File: src/rtl/load_store_unit.sv
// Load/store unit: sequences a single data-memory access per request, with RMW for sub-word stores.
// Optional macro LSU_MISALIGN_TRAP_EN turns misaligned half/word accesses into error responses.
module load_store_unit #(
   parameter int unsigned DM_ADDRESS = 9,
   parameter int unsigned DATA_W     = 32
) (
   input  logic                  clk,
   input  logic                  rst_n,
   input  logic                  req_valid,
   output logic                  req_ready,
   input  logic                  req_write,
   input  logic [2:0]            req_funct3,
   input  logic [31:0]           req_addr,
   input  logic [DATA_W-1:0]     req_wdata,
   output logic                  resp_valid,
   output logic [DATA_W-1:0]     resp_rdata,
   output logic                  resp_err,
   output logic                  dm_read,
   output logic                  dm_write,
   output logic [DM_ADDRESS-1:0] dm_addr,
   output logic [DATA_W-1:0]     dm_wd,
   input  logic [DATA_W-1:0]     dm_rd
);

   typedef enum logic [1:0] {StIdle, StRd, StWr, StResp} state_e;

   state_e                state_q, state_d;
   logic [DM_ADDRESS-1:0] addr_q;
   logic [1:0]            off_q;
   logic [2:0]            funct3_q;
   logic                  write_q;
   logic                  err_q;
   logic [DATA_W-1:0]     wdata_q;
   logic [DATA_W-1:0]     rd_q;

   logic                  accept;
   logic                  bad_f3;
   logic                  misalign;
   logic                  req_err;
   logic [7:0]            byte_sel;
   logic [15:0]           half_sel;
   logic [DATA_W-1:0]     load_data;
   logic [DATA_W-1:0]     merged;
   logic                  unused_addr;

   // Upper address bits are dropped so the address wraps modulo memory size.
   assign unused_addr = ^req_addr[31:DM_ADDRESS+2];

   assign accept = req_valid && req_ready;

   always_comb begin
      bad_f3 = 1'b0;
      if (req_write) begin
         bad_f3 = !(req_funct3 inside {3'b000, 3'b001, 3'b010});
      end else begin
         bad_f3 = !(req_funct3 inside {3'b000, 3'b001, 3'b010, 3'b100, 3'b101});
      end
   end

`ifdef LSU_MISALIGN_TRAP_EN
   assign misalign = ((req_funct3[1:0] == 2'b01) && req_addr[0]) ||
                     ((req_funct3[1:0] == 2'b10) && (req_addr[1:0] != 2'b00));
`else
   assign misalign = 1'b0;
`endif

   assign req_err = bad_f3 || misalign;

   always_comb begin
      state_d = state_q;
      unique case (state_q)
         StIdle: begin
            if (accept) begin
               if (req_err) begin
                  state_d = StResp;
               end else if (req_write && (req_funct3 == 3'b010)) begin
                  state_d = StWr;
               end else begin
                  state_d = StRd;
               end
            end
         end
         StRd:    state_d = write_q ? StWr : StResp;
         StWr:    state_d = StResp;
         StResp:  state_d = StIdle;
         default: state_d = StIdle;
      endcase
   end

   always_ff @(posedge clk or negedge rst_n) begin
      if (!rst_n) begin
         state_q  <= StIdle;
         addr_q   <= '0;
         off_q    <= '0;
         funct3_q <= '0;
         write_q  <= 1'b0;
         err_q    <= 1'b0;
         wdata_q  <= '0;
         rd_q     <= '0;
      end else begin
         state_q <= state_d;
         if (accept) begin
            addr_q   <= req_addr[DM_ADDRESS+1:2];
            off_q    <= req_addr[1:0];
            funct3_q <= req_funct3;
            write_q  <= req_write;
            err_q    <= req_err;
            wdata_q  <= req_wdata;
         end
         if (state_q == StRd) begin
            rd_q <= dm_rd;
         end
      end
   end

   // Halves select on addr[1] only, so addr[0] is ignored when trapping is off.
   always_comb begin
      byte_sel = rd_q[7:0];
      unique case (off_q)
         2'b00: byte_sel = rd_q[7:0];
         2'b01: byte_sel = rd_q[15:8];
         2'b10: byte_sel = rd_q[23:16];
         2'b11: byte_sel = rd_q[31:24];
         default: byte_sel = rd_q[7:0];
      endcase
      half_sel = off_q[1] ? rd_q[31:16] : rd_q[15:0];
   end

   always_comb begin
      load_data = '0;
      case (funct3_q)
         3'b000:  load_data = {{(DATA_W-8){byte_sel[7]}}, byte_sel};
         3'b001:  load_data = {{(DATA_W-16){half_sel[15]}}, half_sel};
         3'b010:  load_data = rd_q;
         3'b100:  load_data = {{(DATA_W-8){1'b0}}, byte_sel};
         3'b101:  load_data = {{(DATA_W-16){1'b0}}, half_sel};
         default: load_data = '0;
      endcase
   end

   always_comb begin
      merged = rd_q;
      case (funct3_q[1:0])
         2'b00: begin
            unique case (off_q)
               2'b00: merged[7:0]   = wdata_q[7:0];
               2'b01: merged[15:8]  = wdata_q[7:0];
               2'b10: merged[23:16] = wdata_q[7:0];
               2'b11: merged[31:24] = wdata_q[7:0];
               default: merged = rd_q;
            endcase
         end
         2'b01: begin
            if (off_q[1]) begin
               merged[31:16] = wdata_q[15:0];
            end else begin
               merged[15:0] = wdata_q[15:0];
            end
         end
         default: merged = wdata_q;
      endcase
   end

   assign req_ready  = (state_q == StIdle);
   assign dm_read    = (state_q == StRd);
   assign dm_write   = (state_q == StWr);
   assign dm_addr    = addr_q;
   assign dm_wd      = dm_write ? merged : '0;
   assign resp_valid = (state_q == StResp);
   assign resp_err   = resp_valid && err_q;
   assign resp_rdata = (resp_valid && !err_q && !write_q) ? load_data : '0;

endmodule

File: config.mk
export PLATFORM = asap7
export DESIGN_NAME = load_store_unit
export DESIGN_NICKNAME = d
export VERILOG_FILES = /design/src/rtl/load_store_unit.sv
export SDC_FILE = /design/constraint.sdc
export NUM_CORES = 1
export LEC_CHECK = 0
export BUFFER_PORTS_ARGS = -buffer_cell BUFx2_ASAP7_75t_R
export CAP_MARGIN = 10
export CORE_MARGIN = 1.2
export CORE_UTILIZATION = 50
export CORNER = TC
export CTS_BUF_LIST = BUFx16f_ASAP7_75t_R
export DETAILED_ROUTE_END_ITERATION = 12
export GPL_TIMING_DRIVEN = 1
export PLACE_DENSITY = 0.74
export SYNTH_ARGS = -nofsm -noshare
export SYNTH_HDL_FRONTEND = slang
export SYNTH_SLANG_ARGS = --single-unit
File: constraint.sdc
# times in ps, capacitances in fF
create_clock -name clk -period 330 [get_ports clk]
set_clock_uncertainty 15 [all_clocks]
set_input_delay 16.5 -clock clk [delete_from_list [all_inputs] [get_ports clk]]
set_output_delay 16.5 -clock clk [all_outputs]
set_load 1 [all_outputs]
# After elaboration in Yosys (flattened, before gate mapping)
# Index checks and enable logic that the tools add are counted.
[classes] mux=18 eq_ne=16 n_reduce_logical=16
[op_table] cell="32-bit one-hot mux with 5 select lines" n=1
[op_table] cell="32-bit 2-to-1 mux" n=2
[op_table] cell="32-bit one-hot mux with 2 select lines" n=1
[op_table] cell="16-bit 2-to-1 mux" n=3
[op_table] cell="8-bit 2-to-1 mux" n=4
[op_table] cell="8-bit one-hot mux with 4 select lines" n=1
[op_table] cell="3-bit equality test (second input constant)" n=4
[op_table] cell="2-bit equality test (second input constant)" n=4
[op_table] cell="2-bit one-hot mux with 4 select lines" n=1
[op_table] cell="2-bit by 1-bit equality test with 1-bit output (second input constant)" n=3
[op_table] cell="3-bit by 1-bit equality test with 1-bit output (second input constant)" n=2
[op_table] cell="3-bit by 2-bit equality test with 1-bit output (second input constant)" n=2
[op_table] cell="2-bit zero test" n=3
[op_table] cell="3-bit zero test" n=2
[op_table] cell="2-bit 2-to-1 mux" n=3
[op_table] cell="1-bit logical AND" n=5
[op_table] cell="5-bit nonzero test" n=1
[op_table] cell="1-bit zero test" n=4
[op_table] cell="3-bit nonzero test" n=1
[op_table] cell="1-bit 2-to-1 mux" n=2
[op_table] cell="2-bit by 1-bit inequality test with 1-bit output (second input constant)" n=1
[word_totals] reg_bits=82 output_inout_bits=78

# Depth between registers and ports, before layout
# Gate-level depths: netlist of run 1.
[logic_depth] ltp_word=7 mapped_depth=7

# Worst setup path before layout of run 1
# No wires, ideal clock.
[synth_timing] path_kind="register to output" start="reg funct3_q[0]" end="out resp_rdata[21]" n_path_buf=2 path_stages_with_launch=7 arrival_time_ps=243.6 slack_ps=54.9 required_ps=298.5 path_cell_list="DFFASRHQNx1 -> BUFx12f -> INVx8 -> NAND2x2 -> AOI211x1 -> BUFx6f -> OA31x2"
[synth_via] elab_chain_cells=3 elab_cells_between_ends=7
[synth_rtl] element="start, declared" line="30" rtl="logic [2:0] funct3_q;"
[synth_rtl] element="start signal, assigned" line="105" rtl="funct3_q <= req_funct3;"
[synth_rtl] element="3-bit equality test (tied with other cells)" line="131" rtl="case (funct3_q)"
[synth_rtl] element="32-bit one-hot mux with 5 select lines (*)" line="131"
[synth_rtl] element="32-bit 2-to-1 mux (*)" line="171" rtl="assign resp_rdata = (resp_valid && !err_q && !write_q) ? load_data : '0;"
[synth_rtl] element="end, declared" line="16" rtl="output logic [DATA_W-1:0] resp_rdata,"
# Mark *: on every way between the ends. The rest lies on a longest branch, timed or not.

# Final worst setup path of run 1
[layout_timing] start="reg off_q[1]" end="out resp_rdata[23]"
[layout_via] elab_chain_cells=4 elab_cells_between_ends=8
[layout_rtl] element="start, declared" line="29" rtl="logic [1:0] off_q;"
[layout_rtl] element="start signal, assigned" line="104" rtl="off_q <= req_addr[1:0];"
[layout_rtl] element="2-bit equality test (tied with other cells)" line="119" rtl="unique case (off_q)"
[layout_rtl] element="8-bit one-hot mux with 4 select lines" line="119"
[layout_rtl] element="32-bit one-hot mux with 5 select lines (*)" line="131"
[layout_rtl] element="32-bit 2-to-1 mux (*)" line="171"
# Marked as above.

==> key figures, run 1 <==
Outcome
  – Status: complete, no violations

Global routing
  – First-pass GRT wire length: 3412 µm
  – GRT Overall Usage: 0.1160
  – Vias in the first global route: 6983
  – Pin count of the biggest net entering global routing: 83
  – Grt ovf: 0

Layout
  – Final Util: 0.7099
  – Area Growth Syn to Fin: 39.74%
  – Fin cells: 1088
  – Layout Nets: 1092
  – ANT cells: 0
  – Share of cells above drive strength 1: 0.5161
  – Final Instance Area: 115.3 µm²

Worst setup path
  – CP max stage delay: 72 ps
  – Crit path from: off_q[1]$_DFFE_PN0P_
  – Top delay family on crit path: compound AO/OA/AOI/OAI gates
  – Flop2flop setup slack: 18 ps
  – R2r endpoint: wdata_q[10]$_DFFE_PN0P_
  – Stages on worst setup path: 6
  – Worst setup SP type: flop
  – Worst setup EP type: output pin
  – Slowest CP cell: DFFASRHQNx1
  – Worst setup path end: resp_rdata[23]
  – Worst Path Max Fanout: 9
  – CP arrival: 296 ps
  – WP buf/inv: 3
  – Worst EP required: 299 ps
  – Reg2Reg Depth: 5
  – CP Cell Sequence: BUFx10, OA211x2, OA21x2, BUFx6f, OA31x2, BUFx3
  – Critical path type: reg2out
  – R2r startpoint: state_q[0]$_DFFE_PN0P_

Floorplan
  – Die height: 15.25 µm
  – Starting density of the core: 0.5080
  – Die area: 232.4 µm²
  – Top Ports: 181
  – Row count: 47
  – Core area: 162.4 µm²
  – Die X: 15.25 µm

Place
  – Pre-CTS setup slack: 13.60 ps
  – Placer's final routability congestion estimate: 0.6251
  – Port bufs: 159
  – DP Area: 98.28 µm²
  – Placed cells: 910
  – DP HPWL: 1602 µm

Timing
  – Slew Viols, Final: 0
  – Final hold viol count: 0
  – Fmax: 3049 MHz
  – Setup ws final: 2.052 ps
  – Crit path time final: 327.9 ps
  – Setup-failing EPs final: 0
  – Fin crit share: 0.9938
  – Slew @ Worst Pin: 158.2 ps
  – RSZ-0062 raised after global routing: true
  – Slew margin rel.: 0.5057
  – Hold slack: 6.747 ps

Detailed routing
  – Vias: 7192
  – Remaining routing DRC violations: 0
  – Vias per inst: 6.610
  – Final WL: 2215 µm
  – Wire per inst: 2.036 µm
  – Initial DRC Count: 154
  – Final ANT Viol Nets: 0
  – Router iterations before antenna repair: 4

Synth
  – Synthesized instance count: 608
  – Ys Warns: 1
  – Top cell type's share of synthesized area: 0.3767
  – Seq/Total Area, Yosys: 0.3767
  – Count leader, synth: AO21x1
  – Syn avg cell area: 0.1357 µm²
  – Top cells by count, synth: 108 x AO21x1, 100 x NOR2x1, 82 x DFFASRHQNx1
  – Synth area leader: DFFASRHQNx1
  – Synthesized area: 82.51 µm²
  – Synthesized flop and latch total: 82
  – Yosys cell types: 29
  – FFs w/ async S/R, synth: 1.000
  – Top cells by area, synth: DFFASRHQNx1 38%, AO21x1 11%, NOR2x1 11%
  – Main flop type after synthesis: DFFASRHQNx1

Clock network
  – Clk slew on worst S/H paths: 12 ps
  – CTS sink count: 82
  – Clock H-tree levels: 3
  – CTS tree: done
  – Latest clock arrival within the worst-skew pair: 48 ps
  – Clock Tree Buf Depth: 2
  – Total CTS buffers: 9
  – Root buffer cell: BUFx16f

Power and ir drop
  – Maximum vdd ir drop: 6412 µV
  – Sw frac: 0.4140
  – Int Power: 1357 µW
  – Pwr per Cell Area: 20090 mW/mm²
  – Leak Pwr: 0.09313 µW
  – Combinational Power Share: 0.571
  – Seq pwr share: 0.286
  – NetSw: 959.0 µW
  – Clock network power share: 0.143

Flow run
  – Max Cap Viol: 0

Worst hold path
  – Hold Startpoint: req_valid
  – Hold WC Path Type: in2reg
-- worst min path at each step --
| stage | cells after the start | end |
|---|---|---|
| 6_report | 5 | state_q[1]$_DFFE_PN0P_ |
| 4_1_cts | 5 | state_q[1]$_DFFE_PN0P_ |
| 3_3_place_gp | 2 | wdata_q[1]$_DFFE_PN0P_ |
| 5_1_grt | 4 | wdata_q[17]$_DFFE_PN0P_ |
| 3_5_place_dp | 2 | wdata_q[14]$_DFFE_PN0P_ |
| 2_1_floorplan | 0 | dm_addr[0]$_DFFE_PN0P_ |
-- cells by family after synthesis --
kind of cell           Yosys count  synth area share
other                            1         0.0005301
buffers and inverters          110           0.08588
DFF                             82            0.3767
AOI/OAI and AO/OA              231            0.3396
and+or+nand+nor                184            0.1972
-- timing repair --
item | in CTS | in global routing
pin swaps | 2 | 11
gates resized for setup | 18 | 40
endpoints found under the setup margin | 63 | 55
setup buffers | 16 | 5
endpoints found under the hold margin | 163 | 0
cloned | 1 | 0
hold buffers | 141 | 0
-- layout make-up --
| type | count | area (µm²) |
|---|---|---|
| fill | 835 | 47.11 |
| clock inverter | 7 | 0.5832 |
| tap | 94 | 2.741 |
| sequential | 82 | 31.08 |
| multi-input combinational | 415 | 44.48 |
| clock buffer | 9 | 2.887 |
| tie | 82 | 3.587 |
| timing repair buffer | 341 | 27.25 |
| inverter | 58 | 2.683 |
-- metal layers --
metal | global-route usage | wire length (µm) | share of wire | vias to the layer above
M3 | 0.2506 | 1137 | 0.51 | 468
M2 | 0.2396 | 737 | 0.33 | 3884
M5 | 0.03712 | 97 | 0.044 | 0
M4 | 0.03593 | 242 | 0.11 | 101
M6 | 0 | 0 | 0 | 0
M7 | 0 | 0 | 0 | -
M1 | - | - | - | 2739
-- stage by stage --
step,setup TNS [ps],total power (µW)
finish,0,2317
detailed placement,0,1847
floorplan,0,1631
global placement,0,1829
CTS,0,2280
global route,-103.4,2390
-- worst register-to-register path, stage delays in order (launching register included) --
cell         delay, ps
DFFASRHQNx1         75
BUFx3               30
AND3x1              52
BUFx24              44
NOR2x1              62
AO21x1              27
-- placed cells by master, fill, tap and decap left out, types with 2 or more instances in the layout --
cell,n
AND2x4,2
AND3x1,11
OAI22x1,16
BUFx2,271
NOR2x1,100
OA211x2,18
DFFASRHQNx1,82
OA21x2,35
BUFx6f,12
INVx1,56
AND3x2,2
AO21x1,106
OR3x1,2
AND2x2,50
BUFx3,54
NAND2x1,12
OA31x2,40
INVx6,2
INVx2,3
BUFx16f,9
AOI21x1,4
AO21x2,2
AO32x1,7
TIEHIx1,82
-- sequential cells by signal (all words and copies together), names as in the netlist --
signal / flops
dm_addr: 9
write_q: 1
funct3_q: 3
rd_q: 32
off_q: 2
state_q: 2
wdata_q: 32
err_q: 1
-- power by group through the flow --
stage / sequential [µW] / clock, µW / combinational, µW
floorplan: 630 / 0 / 1000
global placement: 672 / 0 / 1160
finish: 662 / 332 / 1320
detailed placement: 675 / 0 / 1170
CTS: 662 / 333 / 1290
global route: 670 / 344 / 1380
Note: power is estimated with default switching activity, not from simulation.
==> inputs of run 2 (changes only) <==
==> config.mk (replaced) <==
export PLATFORM = asap7
export DESIGN_NAME = load_store_unit
export DESIGN_NICKNAME = d
export VERILOG_FILES = /design/src/rtl/load_store_unit.sv
export SDC_FILE = /design/constraint.sdc
export NUM_CORES = 1
export LEC_CHECK = 0
export ABC_AREA = 1
export BUFFER_PORTS_ARGS = -buffer_cell BUFx2_ASAP7_75t_R
export CAP_MARGIN = 40
export CORE_MARGIN = 1.2
export CORE_UTILIZATION = 30
export CORNER = TC
export CTS_BUF_LIST = BUFx16f_ASAP7_75t_R
export DETAILED_ROUTE_END_ITERATION = 12
export GPL_TIMING_DRIVEN = 1
export PLACE_DENSITY = 0.49
export SYNTH_ARGS = -nofsm -noshare
export SYNTH_HDL_FRONTEND = slang
export SYNTH_SLANG_ARGS = --single-unit
==> run 2 against run 1 <==
  * The run now ends with negative hold slack unresolved
  * Sequential power grew 1%
  * Worst setup slack got worse by 0.88 ps
  * Cell count increased by 15%
  * Clock-buffer cell count stayed put
  * Synthesized cell count rose by 14%
  * Utilization fell by 27 points
  * Global-route usage is 3.2 points lower
  * Wire length increased by 20%
  * Critical endpoint is now resp_rdata[4]
==> key figures, run 2 <==
Timing
  – Hold slack: -1.850 ps
  – Setup-failing EPs final: 0
  – Slew @ Worst Pin: 152.4 ps
  – Slew margin rel.: 0.5239
  – RSZ-0062 raised after global routing: true
  – Final hold viol count: 1
  – Total negative setup slack: 0 ps
  – Fin crit share: 0.9964
  – Slew Viols, Final: 0
  – Fmax: 3041 MHz
  – Crit path time final: 328.8 ps

Layout
  – Most frequent cells in the layout: 293 x BUFx2, 130 x NOR2x1, 128 x AOI21x1
  – Layout Nets: 1228
  – Fillers: 1666
  – Share of cells above drive strength 1: 0.4140
  – Commonest non-fill, non-tap cell in the layout: BUFx2
  – ANT cells: 0
  – Area Growth Syn to Fin: 44.33%

Synth
  – Main flop type after synthesis: DFFASRHQNx1
  – Synthesized flop and latch total: 82
  – Ys Warns: 1
  – Top cell type's share of synthesized area: 0.3539
  – Synthesized instance count: 695
  – Syn avg cell area: 0.1264 µm²
  – FFs w/ async S/R, synth: 1.000
  – Synthesized area: 87.84 µm²
  – Synth area leader: DFFASRHQNx1
  – Yosys cell types: 26
  – Count leader, synth: NOR2x1
  – Top cells by area, synth: DFFASRHQNx1 35%, AOI21x1 17%, NOR2x1 13%
  – Seq/Total Area, Yosys: 0.3539
  – Top cells by count, synth: 134 x NOR2x1, 128 x AOI21x1, 90 x AO21x1

Power and ir drop
  – Sw frac: 0.4712
  – Leak Pwr: 0.1013 µW
  – Maximum vdd ir drop: 5690 µV
  – Total design power: 2672 µW
  – NetSw: 1259 µW
  – Pwr per Cell Area: 21070 mW/mm²
  – Seq pwr share: 0.250
  – Combinational Power Share: 0.630
  – Int Power: 1413 µW
  – Clock network power share: 0.120

Floorplan
  – Die height: 19.51 µm
  – Top Ports: 181
  – Die X: 19.51 µm
  – Row count: 62
  – Core area: 285.7 µm²
  – Die area: 380.7 µm²
  – Starting density of the core: 0.3075

Worst setup path
  – Critical path type: reg2out
  – CP arrival: 297 ps
  – Worst setup SP type: flop
  – Slowest CP cell: DFFASRHQNx1
  – Top delay family on crit path: buffers and inverters
  – Worst EP required: 299 ps
  – Worst Path Max Fanout: 8
  – Flop2flop setup slack: 48 ps
  – R2r endpoint: funct3_q[2]$_DFFE_PN0P_
  – CP Cell Sequence: BUFx3, BUFx6f, BUFx6f, NAND2x2, NAND2x2, OAI21x1, AOI21x1, BUFx3
  – R2r startpoint: state_q[1]$_DFFE_PN0P_
  – Reg2Reg Depth: 5
  – Worst setup EP type: output pin
  – CP max stage delay: 64 ps
  – WP buf/inv: 4

Global routing
  – Grt ovf: 0
  – GRT Overall Usage: 0.08404
  – First-pass GRT wire length: 3995 µm
  – Pin count of the biggest net entering global routing: 67
  – Vias in the first global route: 7190

Flow run
  – Max Cap Viol: 0

Place
  – Placer's final routability congestion estimate: 0.5617
  – DP HPWL: 2037 µm
  – Port bufs: 159

Detailed routing
  – Final ANT Viol Nets: 0
  – Wire per inst: 2.121 µm
  – Router iterations before antenna repair: 3
  – Final WL: 2656 µm
  – Remaining routing DRC violations: 0
  – Vias: 7699
  – Vias per inst: 6.149
  – Initial DRC Count: 148

Clock network
  – CTS sink count: 82
  – Clock Tree Buf Depth: 2
  – Root buffer cell: BUFx16f
  – CTS tree: done
  – Clock H-tree levels: 3
  – Total CTS buffers: 9
  – Clk slew on worst S/H paths: 12 ps
  – Latest clock arrival within the worst-skew pair: 49 ps

Outcome
  – Failing checks: negative hold slack
  – Status: finished with violations

Worst hold path
  – Hold WC Path Type: in2async
[run 2: worst reg2reg max path: stages (launching register included)]
cell         delay (ps)
DFFASRHQNx1          61
BUFx3                25
AND3x1               34
BUFx6f               45
NOR2x1               65
AO21x1               27
[run 2: logic make-up (layout without fill, tap and decap cells)]
| family | count (synthesis) | in the layout | share of synthesized area |
|---|---|---|---|
| DFF | 82 | 82 | 0.3539 |
| other | 1 | 82 | 0.0004979 |
| AOI/OAI and AO/OA | 279 | 279 | 0.3406 |
| buffers and inverters | 120 | 471 | 0.08614 |
| and+or+nand+nor | 213 | 214 | 0.2189 |
[run 2: how the worst max path moves through the flow]
stage	start	to	slack (ps)	cells past startpoint
after floorplan	funct3_q[0]$_DFFE_PN0P_	resp_rdata[21]	68	7
after global placement	funct3_q[1]$_DFFE_PN0P_	dm_wd[15]	12	5
after detailed placement	funct3_q[1]$_DFFE_PN0P_	dm_wd[15]	8	5
after CTS	funct3_q[0]$_DFFE_PN0P_	resp_rdata[3]	0.3	8
after global routing	off_q[1]$_DFFE_PN0P_	resp_rdata[12]	-9	9
final	off_q[1]$_DFFE_PN0P_	resp_rdata[4]	1	8
[run 2: area by class of cell]
type,count,area [µm²],share of cell area
clock buffer,9,2.887,0.02277
clock inverter,5,0.3937,0.003105
inverter,72,3.470,0.02737
multi-input combinational,493,50.21,0.3960
sequential,82,31.08,0.2452
tap,124,3.616,0.02852
tie,82,3.587,0.02829
timing repair buffer,385,31.54,0.2487
[run 2: layer usage]
| layer | GRT usage | vias to the layer above | wire (µm) |
|---|---|---|---|
| M1 | - | 3037 | - |
| M2 | 0.1976 | 4233 | 1106 |
| M6 | 0 | 0 | 0 |
| M5 | 0.02062 | 0 | 85 |
| M7 | 0 | - | 0 |
| M4 | 0.02659 | 81 | 190 |
| M3 | 0.1649 | 348 | 1273 |
[run 2: stage by stage]
stage	hold WS (ps)	area (µm²)	util	worst slack [ps]	std cells
floorplan	-19.66	91.39	-	67.66	776
global placement	15.23	105.9	0.3709	11.67	1043
detailed placement	16.01	105.9	0.3709	8.418	1043
CTS	2.279	124.4	0.4353	0.2774	1240
global route	2.688	126.8	0.4439	-9.212	1252
finish	-1.850	126.8	0.4439	1.177	1252
[run 2: timing repair]
item                                   CTS  global route
gates cloned                             5             3
pin swaps                                6            16
setup endpoints to repair               63            49
setup buffers                           17            12
endpoints found under the hold margin  109             0
hold buffers                           161             0
gates resized for setup                 35            55
[run 2: power by group through the flow]
stage                     Sequential (µW)  Combinational, µW  Clock (µW)
after floorplan                       639               1220           0
after global placement                679               1480           0
after detailed placement              679               1490           0
after CTS                             670               1630         325
after global routing                  681               1770         334
final                                 669               1680         320
==> inputs of run 3 (changes only) <==
--- a/config.mk
+++ b/config.mk
@@ -14,7 +14,7 @@
 export CTS_BUF_LIST = BUFx16f_ASAP7_75t_R
 export DETAILED_ROUTE_END_ITERATION = 12
 export GPL_TIMING_DRIVEN = 1
-export PLACE_DENSITY = 0.49
+export PLACE_DENSITY = 0.5
 export SYNTH_ARGS = -nofsm -noshare
 export SYNTH_HDL_FRONTEND = slang
 export SYNTH_SLANG_ARGS = --single-unit
==> run 3 against run 2 <==
  * The run ends with negative setup slack unresolved
  * Clock-buffer cell count unchanged
  * Sequential power about the same
  * Utilization is 0.51 points higher
  * Register-to-register slack got worse by 6 ps
  * Fmax decreased by 1.3%
  * Cell count is 0.80% higher
  * Die area did not move
  * Sequential share of layout area decreased by 0.28 points
  * Clock power increased by 4%
  * Highest routed layer unchanged
==> key figures, run 3 (synthesized netlist as in run 2, its figures left out) <==
Worst setup path
  – Worst setup EP type: output pin
  – Worst Path Max Fanout: 6
  – Critical path type: reg2out
  – Reg2Reg Depth: 5
  – R2r endpoint: wdata_q[18]$_DFFE_PN0P_
  – R2r startpoint: state_q[1]$_DFFE_PN0P_
  – Worst EP required: 299 ps
  – Worst setup SP type: flop
  – CP arrival: 302 ps
  – Flop2flop setup slack: 43 ps

Layout
  – Most frequent cells in the layout: 285 x BUFx2, 131 x NOR2x1, 128 x AOI21x1
  – Sequential cell area: 31.08 µm²
  – Fillers: 1596
  – Area Growth Syn to Fin: 45.99%
  – ANT cells: 0
  – Layout Nets: 1236
  – Share of cells above drive strength 1: 0.4174
  – Multi-input gate area: 49.88 µm²
  – Commonest non-fill, non-tap cell in the layout: BUFx2
  – Final Instance Area: 128.2 µm²
  – Fin cells: 1262

Detailed routing
  – M4 Wirelength: 201 µm
  – Initial DRC Count: 156
  – Vias: 7783
  – Highest routed metal layer: M5
  – M2 wire length: 1119 µm
  – Wire per inst: 2.115 µm
  – Final WL: 2669 µm
  – Final ANT Viol Nets: 0
  – Vias per inst: 6.167
  – WL M3: 1263 µm
  – Router iterations before antenna repair: 3
  – Remaining routing DRC violations: 0

Place
  – DP Area: 105.6 µm²
  – Port bufs: 159
  – DP HPWL: 1964 µm
  – Placed cells: 1037
  – Placer's final routability congestion estimate: 0.5588

Power and ir drop
  – Pwr per Cell Area: 21370 mW/mm²
  – Maximum vdd ir drop: 6376 µV
  – Leak Pwr: 0.1030 µW

Timing
  – Fin crit share: 1.010
  – Slew margin rel.: 0.4112
  – Fmax: 3002 MHz
  – Setup-failing EPs final: 13
  – Setup ws final: -3.161 ps
  – Final hold viol count: 0
  – Slew @ Worst Pin: 188.4 ps
  – Slew Viols, Final: 0
  – RSZ-0062 raised after global routing: true
  – Crit path time final: 333.2 ps

Floorplan
  – Die X: 19.51 µm
  – Die height: 19.51 µm
  – Row count: 62
  – Die area: 380.7 µm²
  – Starting density of the core: 0.3075
  – Core area: 285.7 µm²
  – Top Ports: 181

Global routing
  – First-pass GRT wire length: 4039 µm
  – GRT Overall Usage: 0.08475
  – Pin count of the biggest net entering global routing: 85
  – Grt ovf: 0
  – Vias in the first global route: 7337

Clock network
  – Total CTS buffers: 9
  – CTS tree: done
  – Clk slew on worst S/H paths: 13 ps
  – CTS sink count: 82
  – Clock H-tree levels: 3
  – Root buffer cell: BUFx16f
  – Clock Tree Buf Depth: 2
  – Latest clock arrival within the worst-skew pair: 50 ps

Worst hold path
  – Hold WC Path Type: in2async

Outcome
  – Failing checks: negative setup slack
  – Status: finished with violations

Flow run
  – Max Cap Viol: 0
-- run 3: final cells by class --
| type | count | area share |
|---|---|---|
| clock buffers | 9 | 0.02251 |
| inverters | 72 | 0.02729 |
| flip-flops and latches | 82 | 0.2424 |
| repair buffers | 394 | 0.2568 |
| tie cells | 82 | 0.02797 |
| well taps | 124 | 0.02819 |
| clock inverters | 7 | 0.005912 |
| multi-input cells | 492 | 0.3889 |
-- run 3: worst max path at each step --
| stage | endpoint | start | slack (ps) | cells after the start |
|---|---|---|---|---|
| after global placement | dm_wd[20] | off_q[1]$_DFFE_PN0P_ | 14 | 7 |
| final | resp_rdata[29] | off_q[1]$_DFFE_PN0P_ | -3 | 8 |
| after CTS | resp_rdata[23] | funct3_q[1]$_DFFE_PN0P_ | -2 | 8 |
| after global routing | resp_rdata[13] | off_q[1]$_DFFE_PN0P_ | -10 | 8 |
| after floorplan | resp_rdata[21] | funct3_q[0]$_DFFE_PN0P_ | 68 | 7 |
| after detailed placement | dm_wd[20] | off_q[1]$_DFFE_PN0P_ | 12 | 7 |
-- run 3: through the flow --
step             util  hold WS (ps)  setup TNS (ps)  setup slack, ps  power, µW
2_1_floorplan       -        -19.66               0            67.66       1860
3_3_place_gp   0.3698         26.02               0            14.12       2159
3_5_place_dp   0.3698         26.19               0            12.35       2165
4_1_cts        0.4403         2.154          -33.04           -2.044       2672
5_1_grt        0.4490         3.461          -219.6           -10.45       2855
6_report       0.4490         1.398          -27.32           -3.161       2741
-- run 3: metal layers --
metal	track usage	vias to the layer above
M1	-	3055
M2	0.1985	4296
M3	0.1665	352
M4	0.02699	80
M5	0.02114	0
M6	0	0
M7	0	-
-- run 3: worst max-delay path, cell delays in order, from the launching register on --
cell and delay, ps:
DFFASRHQNx1 69, INVx2 16, BUFx6f 24, NAND2x2 14, AOI21x1 19, OAI21x1 38
BUFx10 37, AOI21x1 11, BUFx3 19
-- run 3: timing repair --
| item | CTS | global route |
|---|---|---|
| gates cloned | 8 | 0 |
| hold buffers | 162 | 0 |
| hold endpoints to repair | 164 | 0 |
| setup endpoints to repair | 63 | 57 |
| gates resized for setup | 55 | 45 |
| pin swaps | 10 | 17 |
| setup buffers | 25 | 15 |
-- run 3: report_power, final --
| part | internal (µW) | switching [µW] |
|---|---|---|
| Sequential | 501 | 168 |
| Combinational | 769 | 970 |
| Clock | 196 | 137 |
